File: src/rtl/riscv_dmem_arbiter.sv
// Two-port arbiter for the core data memory: port 0 = load/store unit, port 1 = debug/loader with locked bursts.
// Optional `DMEM_ARB_RR_EN selects round-robin arbitration in ARB; undefined gives fixed priority to port 0.
//
// state   | meaning
// --------+------------------------------------------------
// ST_ARB  | normal arbitration between both ports
// ST_LOCK | port 1 owns the memory until lock drops or burst limit
module riscv_dmem_arbiter #(
    parameter int REG_WIDTH       = 32,
    parameter int DMEM_ADDR_WIDTH = 10,
    parameter int MAX_BURST       = 8
) (
    input  logic                       clk,
    input  logic                       reset,

    input  logic                       m0_req_valid,
    output logic                       m0_req_ready,
    input  logic                       m0_req_we,
    input  logic [DMEM_ADDR_WIDTH-1:0] m0_req_addr,
    input  logic [REG_WIDTH-1:0]       m0_req_wdata,
    input  logic [REG_WIDTH/8-1:0]     m0_req_be,
    output logic                       m0_rsp_valid,
    output logic [REG_WIDTH-1:0]       m0_rsp_rdata,

    input  logic                       m1_req_valid,
    output logic                       m1_req_ready,
    input  logic                       m1_req_we,
    input  logic [DMEM_ADDR_WIDTH-1:0] m1_req_addr,
    input  logic [REG_WIDTH-1:0]       m1_req_wdata,
    input  logic [REG_WIDTH/8-1:0]     m1_req_be,
    output logic                       m1_rsp_valid,
    output logic [REG_WIDTH-1:0]       m1_rsp_rdata,
    input  logic                       m1_lock,

    output logic                       mem_en,
    output logic                       mem_we,
    output logic [DMEM_ADDR_WIDTH-1:0] mem_addr,
    output logic [REG_WIDTH-1:0]       mem_wdata,
    output logic [REG_WIDTH/8-1:0]     mem_be,
    input  logic [REG_WIDTH-1:0]       mem_rdata
);

    localparam logic [0:0] ST_ARB  = 1'b0;
    localparam logic [0:0] ST_LOCK = 1'b1;
    localparam logic [7:0] BURST_MAX = 8'(MAX_BURST);

    logic [0:0] state_q;
    logic [7:0] cnt_q;
    logic       tag_q;
    logic       rd_q;
    logic       gnt0;
    logic       gnt1;

`ifdef DMEM_ARB_RR_EN
    logic rr_q;  // 1 = port 1 preferred on the next simultaneous request

    always_ff @(posedge clk) begin
        if (reset) begin
            rr_q <= 1'b0;
        end else if (gnt0 || gnt1) begin
            rr_q <= gnt0;
        end
    end
`endif

    always_comb begin
        gnt0 = 1'b0;
        gnt1 = 1'b0;
        if (state_q == ST_LOCK) begin
            gnt1 = m1_req_valid;
        end else if (m0_req_valid && m1_req_valid) begin
`ifdef DMEM_ARB_RR_EN
            gnt0 = ~rr_q;
            gnt1 = rr_q;
`else
            gnt0 = 1'b1;
`endif
        end else begin
            gnt0 = m0_req_valid;
            gnt1 = m1_req_valid;
        end
    end

    assign m0_req_ready = gnt0;
    assign m1_req_ready = gnt1;

    always_comb begin
        mem_en    = gnt0 | gnt1;
        mem_we    = 1'b0;
        mem_addr  = '0;
        mem_wdata = '0;
        mem_be    = '0;
        if (gnt1) begin
            mem_we    = m1_req_we;
            mem_addr  = m1_req_addr;
            mem_wdata = m1_req_wdata;
            mem_be    = m1_req_be;
        end else if (gnt0) begin
            mem_we    = m0_req_we;
            mem_addr  = m0_req_addr;
            mem_wdata = m0_req_wdata;
            mem_be    = m0_req_be;
        end
    end

    always_ff @(posedge clk) begin
        if (reset) begin
            state_q <= ST_ARB;
            cnt_q   <= 8'd0;
            tag_q   <= 1'b0;
            rd_q    <= 1'b0;
        end else begin
            tag_q <= gnt1;
            rd_q  <= mem_en & ~mem_we;
            case (state_q)
                ST_ARB: begin
                    // A limit of one means the first grant already ends the burst.
                    if (gnt1 && m1_lock && (BURST_MAX > 8'd1)) begin
                        state_q <= ST_LOCK;
                        cnt_q   <= 8'd1;
                    end
                end
                ST_LOCK: begin
                    if (!m1_lock) begin
                        state_q <= ST_ARB;
                        cnt_q   <= 8'd0;
                    end else if (gnt1) begin
                        if (cnt_q + 8'd1 >= BURST_MAX) begin
                            state_q <= ST_ARB;
                            cnt_q   <= 8'd0;
                        end else begin
                            cnt_q <= cnt_q + 8'd1;
                        end
                    end
                end
                default: begin
                    state_q <= ST_ARB;
                    cnt_q   <= 8'd0;
                end
            endcase
        end
    end

    // Read data is zeroed unless a read response is actually being returned on that port.
    assign m0_rsp_valid = rd_q & ~tag_q;
    assign m1_rsp_valid = rd_q &  tag_q;
    assign m0_rsp_rdata = m0_rsp_valid ? mem_rdata : '0;
    assign m1_rsp_rdata = m1_rsp_valid ? mem_rdata : '0;

endmodule

File: config.mk
export PLATFORM = ihp-sg13g2
export DESIGN_NAME = riscv_dmem_arbiter
export DESIGN_NICKNAME = d
export VERILOG_FILES = /design/src/rtl/riscv_dmem_arbiter.sv
export SDC_FILE = /design/constraint.sdc
export NUM_CORES = 1
export LEC_CHECK = 0
export BUFFER_PORTS_ARGS = -buffer_cell sg13g2_buf_2
export CAP_MARGIN = 25
export CELL_PAD_IN_SITES_DETAIL_PLACEMENT = 2
export CELL_PAD_IN_SITES_GLOBAL_PLACEMENT = 2
export CORE_MARGIN = 22
export CORE_UTILIZATION = 13
export CTS_CLUSTER_SIZE = 6
export DETAILED_ROUTE_END_ITERATION = 10
export PLACE_DENSITY_LB_ADDON = 0.1
export SLEW_MARGIN = 40
export SYNTH_ARGS = -nofsm -noshare
export SYNTH_HDL_FRONTEND = slang
export SYNTH_SLANG_ARGS = --single-unit
File: constraint.sdc
create_clock -name clk -period 0.8 [get_ports clk]
set_input_delay 0.04 -clock clk [delete_from_list [all_inputs] [get_ports clk]]
set_output_delay 0.04 -clock clk [all_outputs]
set_load 0.01 [all_outputs]
Yosys cells after proc, flatten, opt, wreduce, memory -nomap -nowiden
Cells that the tools add are included.
{"block": "classes", "n_eq_ne": 2, "mux": 24, "addsub": 1, "order_cmp": 1, "bitwise": 7, "n_reduce_logical": 3}
{"operator": "$mux 32", "count": 4}
{"operator": "$mux 8", "count": 4}
{"operator": "$mux 10", "count": 2}
{"operator": "$pmux 8 s2", "count": 1}
{"operator": "$mux 1", "count": 10}
{"operator": "$add 8x1->8 const B", "count": 1}
{"operator": "$ge 8x4->1 const B", "count": 1}
{"operator": "$mux 4", "count": 2}
{"operator": "$and 1x1->1", "count": 3}
{"operator": "$ne 3x2->1 const B", "count": 1}
{"operator": "$not 1->1", "count": 3}
{"operator": "$logic_and 1x1->1", "count": 2}
{"operator": "$ne 2x2->1 const B", "count": 1}
{"operator": "$pmux 1 s2", "count": 1}
{"operator": "$reduce_and 2->1", "count": 1}
{"operator": "$or 1x1->1", "count": 1}
{"block": "word_totals", "input_bits": 131, "reg_bits": 11, "word_cells": 42}

Logic depth before layout (Yosys ltp)
Gate-level depths: netlist of run 1.
{"block": "logic_depth", "word_depth": 7, "mapped_depth": 5, "mapped_depth_nobuf": 4}

Worst setup path before layout of run 1
No wires, ideal clock.
{"block": "synth_timing", "path_kind": "register to register", "from": "reg state_q", "to": "reg cnt_q[0]", "required_time_ns": 0.675, "period_less_slack_ns": 0.773, "n_path_buf": 1, "arrival_time_ns": 0.648, "stages_incl_launch_ff": 6, "setup_time_ns": 0.125, "slack_ns": 0.027, "path_cell_list": "dfrbpq_1 > nand2b_2 > buf_8 > and2_2 > a21oi_2 > nor3_2"}
{"block": "synth_between", "elab_chain_len": 4}
{"element": "start, declared", "line": "47", "text": "logic [0:0] state_q;"}
{"element": "start signal, assigned", "line": "108", "text": "state_q <= ST_ARB;"}
{"element": "start signal, assigned", "line": "119", "text": "state_q <= ST_LOCK;"}
{"element": "start signal, assigned", "line": "125", "text": "state_q <= ST_ARB;"}
{"element": "$mux 1 (*)", "line": "69", "text": "if (state_q == ST_LOCK) begin"}
{"element": "via m1_req_ready", "line": "26", "text": "output logic m1_req_ready,"}
{"element": "$logic_and 1x1->1", "line": "118", "text": "if (gnt1 && m1_lock && (BURST_MAX > 8'd1)) begin"}
{"element": "$ne 2x2->1 (no source line)"}
{"element": "$reduce_and 2->1 (no source line) (*)"}
{"element": "end signal, assigned", "line": "132", "text": "cnt_q <= cnt_q + 8'd1;"}
{"element": "end, declared", "line": "48", "text": "logic [7:0] cnt_q;"}
The timed path passes the listed nets; every way through them passes the cells marked *.
A chain may end at the register's enable or synchronous reset.

Final worst setup path of run 1
{"block": "layout_timing", "from": "reg state_q", "to": "out mem_wdata[21]"}
{"block": "layout_between", "elab_chain_len": 3}
{"element": "$mux 1", "line": "69"}
{"element": "$mux 32", "line": "98", "text": "end else if (gnt0) begin"}
{"element": "$mux 32 (*)", "line": "93", "text": "if (gnt1) begin"}
{"element": "end, declared", "line": "38", "text": "output logic [REG_WIDTH-1:0] mem_wdata,"}
Mark *: on every way between the ends. The rest lies on a longest branch, timed or not.

==> run summary, run 1 <==
Outcome: finished with violations
Violated checks: setup timing
Count of input and output buffers: 246
Total buffers and inverters traversed by the critical path: 3
Cell taking the most area after synthesis: sg13g2_and2_1
Post-synthesis instance area: 2783 um^2
Sinks on Clock Net: 6
Register area: 293.9 um^2
F_max: 1065 MHz
Die Span Y: 190.3 um
Number of warnings reported in the yosys synthesis log: 1
Static leakage: 973.2 nW
Worst path most repeated cell: sg13g2_buf_8
Number of buffers inserted during clock tree synthesis: 3
Die width: 190.3 um
Cells taking the most area after synthesis: sg13g2_and2_1 21%, sg13g2_o21ai_1 16%, sg13g2_nand3_1 15%, sg13g2_dfrbpq_1 11%, sg13g2_inv_1 9.6%
Detail-routed via count per cell: 4.682
Critical path type: register to primary output
Fraction of post-synthesis cell area in the top cell type by area: 21.19%
Startpoint of the most critical setup path: state_q$_SDFF_PP0_
Share of total power in combinational logic: 57.6%
Violation count after the first detailed-route iteration: 69
Cell Rows: 38
Final slew viol count: 0
Rel. slew slack: 93.56%
DRT Wirelength: 17.37 mm
Reg2Reg Launch Point: state_q$_SDFF_PP0_
Fraction of the yosys area taken by sequential cells: 10.56%
Unique cell type count in the Yosys netlist: 25
Final Skew: 0.0004669 ns
Mean Syn Cell Area: 10.35 um^2
Detailed-route via count: 2589
Area after DPL: 5253 um^2
Antenna diodes: 0
Number of setup violations in the final report: 107
Critical path's top delay family: buffers and inverters
Initial cell density of the core: 13.28%
Design Area, Final: 5984 um^2
I/O pin count: 247
Layout Area Growth over Synthesis: 115.0%
Pins over their fanout limit: 0
Register-to-Register Setup Slack: 0.04 ns
Switching power total: 0.5561 mW
IR drop worst, VDD: 0.009711 V
Antenna violations before repair: 0
Share of total power in sequential cells: 22.6%
Clock insertion delay at the later pin of the skew report: 0.12 ns
Final weighted congestion in routability-driven placement: 0.6421
Final Worst Setup Slack: -0.1394 ns
Data required, critical path: 0.76 ns
Slowest stage cell, crit path: sg13g2_dfrbpq_1
Cell Pwr Density: 312.8 nW/um^2
Share of final-layout standard cells stronger than drive strength 1: 53.89%
Total grt overflow: 0
Hold Violations, Final: 0
Clock Root Buffer: sg13g2_buf_8
Prevailing post-synth register cell: sg13g2_dfrbpq_1
Average wire per standard cell: 31.41 um
First-pass GRT wire length: 24.52 mm
Area of the multi-input gates: 1764 um^2
Tapcell count: 0
Min cycle time layout: 0.9394 ns
Internal cell power: 1.315 mW
Least-Margin Pin Slew: 0.1615 ns
DRC viols: 0
Level count of the clock H-tree: 1
Total stage count of the critical path: 6
Worst-path clk slew: 0.02 ns
End point of the critical path: mem_wdata[21]
Hold Path Depth: 2
Crit path max fanout: 8
Longest individual stage delay on the worst path: 0.17 ns
TritonCTS clock tree: built
Clock power share: 19.8%
CP endpoint kind: primary output
Final worst path period share: 117.4%
Total die area: 36220 um^2
Flops & latches, synth: 6
Unrepaired setup endpoints after global routing: true
R2r worst-path depth: 5
Arrival time worst endpoint: 0.90 ns
Crit path launch type: register
Vias in the first global route: 2906
Fin nets: 686
Longest Clk Path Bufs: 2
Placed wire-length estimate: 15.89 mm
Area inside the core boundary: 20960 um^2
First drt pass iteration count: 4
Switching power share of the total: 29.71%
Reported max-cap violation count: 0
Aggregate global-route resource usage: 6.216%
Synthesized instance count: 269
Top cells by instance count after synthesis: 65 x sg13g2_and2_1, 49 x sg13g2_inv_1, 49 x sg13g2_o21ai_1, 47 x sg13g2_nand3_1, 11 x sg13g2_buf_2
Total Power: 1.872 mW
Critical register-to-register path endpoint: cnt_q[0]$_SDFFE_PP0P_
Worst hold-check path type: primary input to register
Count leader, synth: sg13g2_and2_1
Largest net degree at the start of global routing: 9
Cells along the critical path: nand2b_2 -> buf_8 -> buf_8 -> nand3_1 -> o21ai_1 -> buf_2
Remaining number of nets flagged by the antenna check after routing: 0
Fillers: 1596
==> per-layer routing <==
| metal | vias up | track usage (%) | wire length (um) |
|---|---|---|---|
| Metal1 | 1419 | - | - |
| Metal2 | 1160 | 15.55 | 9556 |
| Metal3 | 10 | 9.928 | 7770 |
| Metal4 | 0 | 0 | 44 |
| Metal5 | - | 0 | 0 |
==> state kept, by name, summed over array words and instances, names as in the netlist <==
signal   cells
cnt_q        3
rd_q         1
state_q      1
tag_q        1
==> stage by stage <==
| stage | TNS (ns) | cells | hold WS, ns | setup WS (ns) | util, % |
|---|---|---|---|---|---|
| 5_1_grt | -13.64 | 553 | 0.1084 | -0.2282 | 28.55 |
| 3_3_place_gp | -0.04108 | 544 | 0.2252 | -0.009653 | 24.99 |
| 3_5_place_dp | -0.2693 | 546 | 0.2271 | -0.03188 | 25.06 |
| 4_1_cts | -8.029 | 552 | 0.09578 | -0.1566 | 27.72 |
| 2_1_floorplan | 0 | 274 | 0.09272 | 0.02689 | - |
| 6_report | -6.359 | 553 | 0.1020 | -0.1394 | 28.55 |
==> power by group through the flow <==
| stage | clock [mW] | sequential, mW | combinational (mW) |
|---|---|---|---|
| 6_report | 0.370 | 0.423 | 1.08 |
| 4_1_cts | 0.385 | 0.423 | 1.07 |
| 3_3_place_gp | 0 | 0.426 | 0.936 |
| 5_1_grt | 0.396 | 0.424 | 1.17 |
| 2_1_floorplan | 0 | 0.425 | 0.404 |
| 3_5_place_dp | 0 | 0.426 | 0.953 |
==> layout make-up <==
cell class	count	area share (%)
multi-input cells	188	29.47
tie cells	6	0.7277
inverters	49	4.457
flip-flops and latches	6	4.912
clock buffers	3	1.183
repair buffers	301	59.25
==> timing repair <==
action | in CTS | in global routing
endpoints found under the setup margin | 108 | 115
setup buffers | 4 | 1
pin swaps | 85 | 6
hold buffers | 0 | 0
resized for setup | 43 | 11
==> cell usage in the layout (no fill, tap or decap), types with 2 or more instances in the layout <==
master and n:
sg13g2_nand2_1 2, sg13g2_a21oi_1 4, sg13g2_o21ai_1 49, sg13g2_and2_2 2, sg13g2_buf_2 251, sg13g2_dfrbpq_1 6
sg13g2_nand3_1 47, sg13g2_buf_1 14, sg13g2_nor2b_1 3, sg13g2_a21o_1 3, sg13g2_nor2b_2 3, sg13g2_and2_1 64
sg13g2_buf_8 23, sg13g2_nand2b_1 3, sg13g2_nand3b_1 2, sg13g2_tiehi 6, sg13g2_inv_1 49, sg13g2_buf_16 15
==> logic make-up (layout without fill, tap and decap cells) <==
kind of cell           Yosys count  in the layout  share of synthesized area [%]
flip-flops                       6              6                          10.56
buffers and inverters           74            353                          26.14
AO/OA/AOI/OAI                   57             57                          19.17
AND/OR/NAND/NOR                131            131                          43.87
other                            1              6                         0.2608
==> worst min path at each step <==
stage	from	to
6_report	reset	tag_q$_SDFF_PP0_
5_1_grt	reset	tag_q$_SDFF_PP0_
4_1_cts	reset	cnt_q[0]$_SDFFE_PP0P_
3_5_place_dp	reset	cnt_q[0]$_SDFFE_PP0P_
3_3_place_gp	reset	rd_q$_SDFF_PP0_
2_1_floorplan	reset	rd_q$_SDFF_PP0_
Note: power is estimated with default switching activity, not from simulation.
==> run 2, diff against run 1 <==
--- a/config.mk
+++ b/config.mk
@@ -8,8 +8,8 @@
 export BUFFER_PORTS_ARGS = -buffer_cell sg13g2_buf_2
 export CAP_MARGIN = 25
-export CELL_PAD_IN_SITES_DETAIL_PLACEMENT = 2
-export CELL_PAD_IN_SITES_GLOBAL_PLACEMENT = 2
+export CELL_PAD_IN_SITES_DETAIL_PLACEMENT = 0
+export CELL_PAD_IN_SITES_GLOBAL_PLACEMENT = 1
 export CORE_MARGIN = 22
-export CORE_UTILIZATION = 13
+export CORE_UTILIZATION = 18
 export CTS_CLUSTER_SIZE = 6
 export DETAILED_ROUTE_END_ITERATION = 10
==> constraint.sdc (replaced) <==
create_clock -name clk -period 0.8 [get_ports clk]
set_input_delay 0.12 -clock clk [delete_from_list [all_inputs] [get_ports clk]]
set_output_delay 0.12 -clock clk [all_outputs]
set_load 0.01 [all_outputs]
==> run summary, run 2 (synthesized netlist as in run 1, its figures left out) <==
Rel. slew slack: 94.06%
Cell Rows: 32
Unrepaired setup endpoints after global routing: true
DRT Wirelength: 14.33 mm
Average wire per standard cell: 26.14 um
Pins over their fanout limit: 0
Clock power share: 13.2%
Data required, critical path: 0.68 ns
Internal cell power: 1.144 mW
Number of buffers inserted during clock tree synthesis: 3
Total die area: 28340 um^2
Final slew viol count: 0
Longest individual stage delay on the worst path: 0.18 ns
Final weighted congestion in routability-driven placement: 0.6309
Fin nets: 681
Routed length on Metal3: 6.829 mm
Worst hold-check path type: primary input to register
Area of the multi-input gates: 1760 um^2
Register area: 293.9 um^2
Hold Violations, Final: 0
Placed wire-length estimate: 13.11 mm
Largest net degree at the start of global routing: 9
Least-Margin Pin Slew: 0.1489 ns
Number of flip-flops in the largest register: 3
Reported max-cap violation count: 0
CP endpoint kind: primary output
Worst-path clk slew: 0.04 ns
Level count of the clock H-tree: 1
Setup TNS: -20.17 ns
Switching power share of the total: 30.84%
Total buffers and inverters traversed by the critical path: 3
Metal2 routed wirelength after detailed routing: 7.376 mm
Tapcell count: 0
Final Skew: 0.003533 ns
Outcome: finished with violations
Share of total power in sequential cells: 25.5%
Highest-count cells in the layout ignoring fill and taps: 247 x sg13g2_buf_2, 64 x sg13g2_and2_1, 49 x sg13g2_inv_1, 49 x sg13g2_o21ai_1, 47 x sg13g2_nand3_1
Fillers: 1029
Slowest stage cell, crit path: sg13g2_dfrbpq_1
CTS Hold Buffers Added: 0
Metal4 WL: 121 um
DRC viols: 0
Count of input and output buffers: 246
Static leakage: 628.0 nW
Number of setup violations in the final report: 117
F_max: 942.7 MHz
IR drop worst, VDD: 0.005023 V
Clock insertion delay at the later pin of the skew report: 0.16 ns
Critical path type: register to primary output
Area inside the core boundary: 14980 um^2
Initial cell density of the core: 18.58%
Violation count after the first detailed-route iteration: 79
Crit path max fanout: 8
TritonCTS clock tree: built
Share of total power in combinational logic: 61.4%
Cell Pwr Density: 291.2 nW/um^2
Largest register by flop count: cnt_q
Total grt overflow: 0
Critical path's top delay family: buffers and inverters
Aggregate global-route resource usage: 6.446%
Switching power total: 0.5105 mW
Detailed-route via count: 2514
Detail-routed via count per cell: 4.588
Post-layout util: 37.95%
First-pass GRT wire length: 20.14 mm
Die width: 168.4 um
Most frequent standard cell in the layout excluding fill and tap cells: sg13g2_buf_2
Clock Root Buffer: sg13g2_buf_4
Antenna violations before repair: 0
Vias in the first global route: 2638
Min cycle time layout: 1.061 ns
Longest Clk Path Bufs: 2
Violated checks: setup timing
Total Power: 1.655 mW
Cells along the critical path: nand2b_2 -> buf_4 -> buf_8 -> nand3_1 -> o21ai_1 -> buf_2
Die Span Y: 168.4 um
Sinks on Clock Net: 6
I/O pin count: 247
Remaining number of nets flagged by the antenna check after routing: 0
Share of final-layout standard cells stronger than drive strength 1: 53.10%
Arrival time worst endpoint: 0.94 ns
First drt pass iteration count: 4
Layout Area Growth over Synthesis: 104.2%
Final worst path period share: 132.6%
Final Worst Setup Slack: -0.2608 ns
Crit path launch type: register
Antenna diodes: 0
==> run 2: changes by cell type in the layout (fill, tap and decap cells not counted), sizes merged <==
cell  previous run  this run
buf            304       299
==> run 2: cell type report <==
type                    count  area share (%)
clock buffers               3          0.7660
multi-input cells         188           30.96
repair buffers            296           57.64
inverters                  49           4.692
flip-flops and latches      6           5.171
tie cells                   6          0.7660
==> run 2: per-layer routing <==
metal | share of wire (%) | global-route usage, %
Metal3 | 48 | 10.92
Metal5 | 0 | 0
Metal2 | 51 | 15.34
Metal4 | 0.84 | 0
==> run 2: timing repair <==
action	CTS	global route
endpoints found under the setup margin	117	121
gates resized for setup	28	11
setup buffers	3	0
pin swaps	78	15
==> run 2: power by group through the flow <==
stage	sequential, mW	clock, mW	combinational, mW
finish	0.422	0.218	1.02
global placement	0.425	0	0.902
global route	0.422	0.237	1.10
CTS	0.422	0.222	0.989
floorplan	0.425	0	0.404
detailed placement	0.426	0	0.903
==> run 2: worst paths after layout <==
check | cells after the start | slack, ns | start | end
worst max-delay path | 6 | -0.26 | state_q$_SDFF_PP0_ | mem_wdata[24]
worst min-delay path | 2 | 0.12 | reset | tag_q$_SDFF_PP0_
worst max register to register | 5 | -0.05 | state_q$_SDFF_PP0_ | cnt_q[0]$_SDFFE_PP0P_
worst min register to register | 1 | 0.33 | cnt_q[2]$_SDFFE_PP0P_ | cnt_q[2]$_SDFFE_PP0P_
==> run 2: through the flow <==
stage / worst slack [ns] / hold slack [ns] / cells / instance area (um^2)
3_3_place_gp: -0.07467 / 0.2870 / 543 / 5193
5_1_grt: -0.3503 / 0.1251 / 548 / 5685
3_5_place_dp: -0.09713 / 0.2854 / 543 / 5193
2_1_floorplan: 0.004274 / 0.1727 / 274 / 2820
4_1_cts: -0.2654 / 0.1145 / 548 / 5568
6_report: -0.2608 / 0.1153 / 548 / 5685
==> run 3, diff against run 2 <==
- PLACE_DENSITY: unset -> 0.75
- PLACE_DENSITY_LB_ADDON: 0.1 -> unset
==> run summary, run 3 (synthesized netlist as in run 1, its figures left out) <==
Most frequent standard cell in the layout excluding fill and tap cells: sg13g2_buf_2
Critical path's top delay family: buffers and inverters
Largest net degree at the start of global routing: 9
Final Worst Setup Slack: -0.2993 ns
CTS Hold Buffers Added: 0
F_max: 909.7 MHz
Outcome: finished with violations
Die width: 168.4 um
Static leakage: 631.8 nW
Cell Pwr Density: 289.0 nW/um^2
Unrepaired setup endpoints after global routing: true
Cell Rows: 32
Detail-routed via count per cell: 4.782
Cells along the critical path: nand2b_2 -> buf_4 -> buf_1 -> o21ai_1 -> buf_2
IR drop worst, VDD: 0.004032 V
Clock Root Buffer: sg13g2_buf_4
Area after DPL: 5224 um^2
Total Power: 1.662 mW
Detailed-route via count: 2659
CP endpoint kind: primary output
Average wire per standard cell: 27.07 um
Level count of the clock H-tree: 1
Total die area: 28340 um^2
Violation count after the first detailed-route iteration: 74
Sinks on Clock Net: 6
Fin nets: 689
First drt pass iteration count: 4
Remaining number of nets flagged by the antenna check after routing: 0
Reported max-cap violation count: 0
Final weighted congestion in routability-driven placement: 0.6540
Arrival time worst endpoint: 0.98 ns
I/O pin count: 247
Highest-count cells in the layout ignoring fill and taps: 252 x sg13g2_buf_2, 64 x sg13g2_and2_1, 49 x sg13g2_inv_1, 49 x sg13g2_o21ai_1, 47 x sg13g2_nand3_1
Initial cell density of the core: 18.58%
Clock insertion delay at the later pin of the skew report: 0.16 ns
Metal2 routed wirelength after detailed routing: 7.043 mm
Number of flip-flops in the largest register: 3
Total grt overflow: 0
Critical path type: register to primary output
Longest individual stage delay on the worst path: 0.17 ns
Count of input and output buffers: 246
Placed wire-length estimate: 13.40 mm
Layout Area Growth over Synthesis: 106.6%
Hold Violations, Final: 0
Fillers: 992
Number of buffers inserted during clock tree synthesis: 3
Slowest stage cell, crit path: sg13g2_dfrbpq_1
Crit path launch type: register
Placement-stage worst setup slack: -0.1584 ns
Worst hold-check path type: primary input to register
Longest Clk Path Bufs: 2
Final Skew: 0.0009507 ns
Inst Count DP: 544
TritonCTS clock tree: built
DRC viols: 0
Largest register by flop count: cnt_q
Post-layout util: 38.38%
Data required, critical path: 0.68 ns
Total buffers and inverters traversed by the critical path: 3
Routed length on Metal3: 7.791 mm
DRT Wirelength: 15.05 mm
Vias in the first global route: 2676
Setup TNS: -21.75 ns
Violated checks: setup timing
Pins over their fanout limit: 0
Final worst path period share: 137.4%
Aggregate global-route resource usage: 6.621%
Metal4 WL: 216 um
Antenna diodes: 0
Crit path max fanout: 7
Die Span Y: 168.4 um
Design Area, Final: 5750 um^2
Least-Margin Pin Slew: 0.1318 ns
Count of non-filler cells in the finished layout: 556
First-pass GRT wire length: 20.56 mm
Hold slack: 0.1171 ns
Share of final-layout standard cells stronger than drive strength 1: 53.96%
Tapcell count: 0
Worst-path clk slew: 0.03 ns
Min cycle time layout: 1.099 ns
Antenna violations before repair: 0
Rel. slew slack: 94.75%
Final slew viol count: 0
Number of setup violations in the final report: 119
Area inside the core boundary: 14980 um^2
[run 3: path summary, 6_finish.rpt]
kind	from	to	slack (ns)	cells after the start
hold reg to reg	cnt_q[2]$_SDFFE_PP0P_	cnt_q[2]$_SDFFE_PP0P_	0.32	1
hold / removal	reset	rd_q$_SDFF_PP0_	0.12	2
setup reg to reg	state_q$_SDFF_PP0_	cnt_q[0]$_SDFFE_PP0P_	-0.09	6
setup / recovery	state_q$_SDFF_PP0_	mem_addr[4]	-0.30	5
[run 3: power by group]
group	internal [mW]	total [mW]	switching, mW
Combinational	0.590	1.03	0.440
Sequential	0.418	0.423	0.00482
Clock	0.136	0.209	0.0719
[run 3: metal layers]
layer	GRT usage [%]	share of wire (%)	up-vias
Metal3	12.19	52	26
Metal5	0	0	-
Metal1	-	-	1428
Metal2	14.38	47	1205
Metal4	0.1121	1.4	0
[run 3: worst register-to-register path, stage delays in order, from the launching register on]
cell and delay, ns:
sg13g2_dfrbpq_1 0.18, sg13g2_nand2b_2 0.13, sg13g2_buf_1 0.11, sg13g2_buf_8 0.08
sg13g2_and2_2 0.12, sg13g2_a21oi_2 0.06, sg13g2_nor3_2 0.08
[run 3: area by class of cell]
cell class                 instances  area [um^2]  share of cell area [%]
inverter                          49        266.7                   4.639
multi-input combinational        188         1760                   30.61
tie                                6        43.55                  0.7573
sequential                         6        295.7                   5.144
clock buffer                       3        43.55                  0.7573
timing repair buffer             304         3340                   58.09
[run 3: repair_timing]
item,CTS,global route
pin swaps,63,4
setup buffers,5,9
endpoints found under the setup margin,119,121
gates resized for setup,32,15
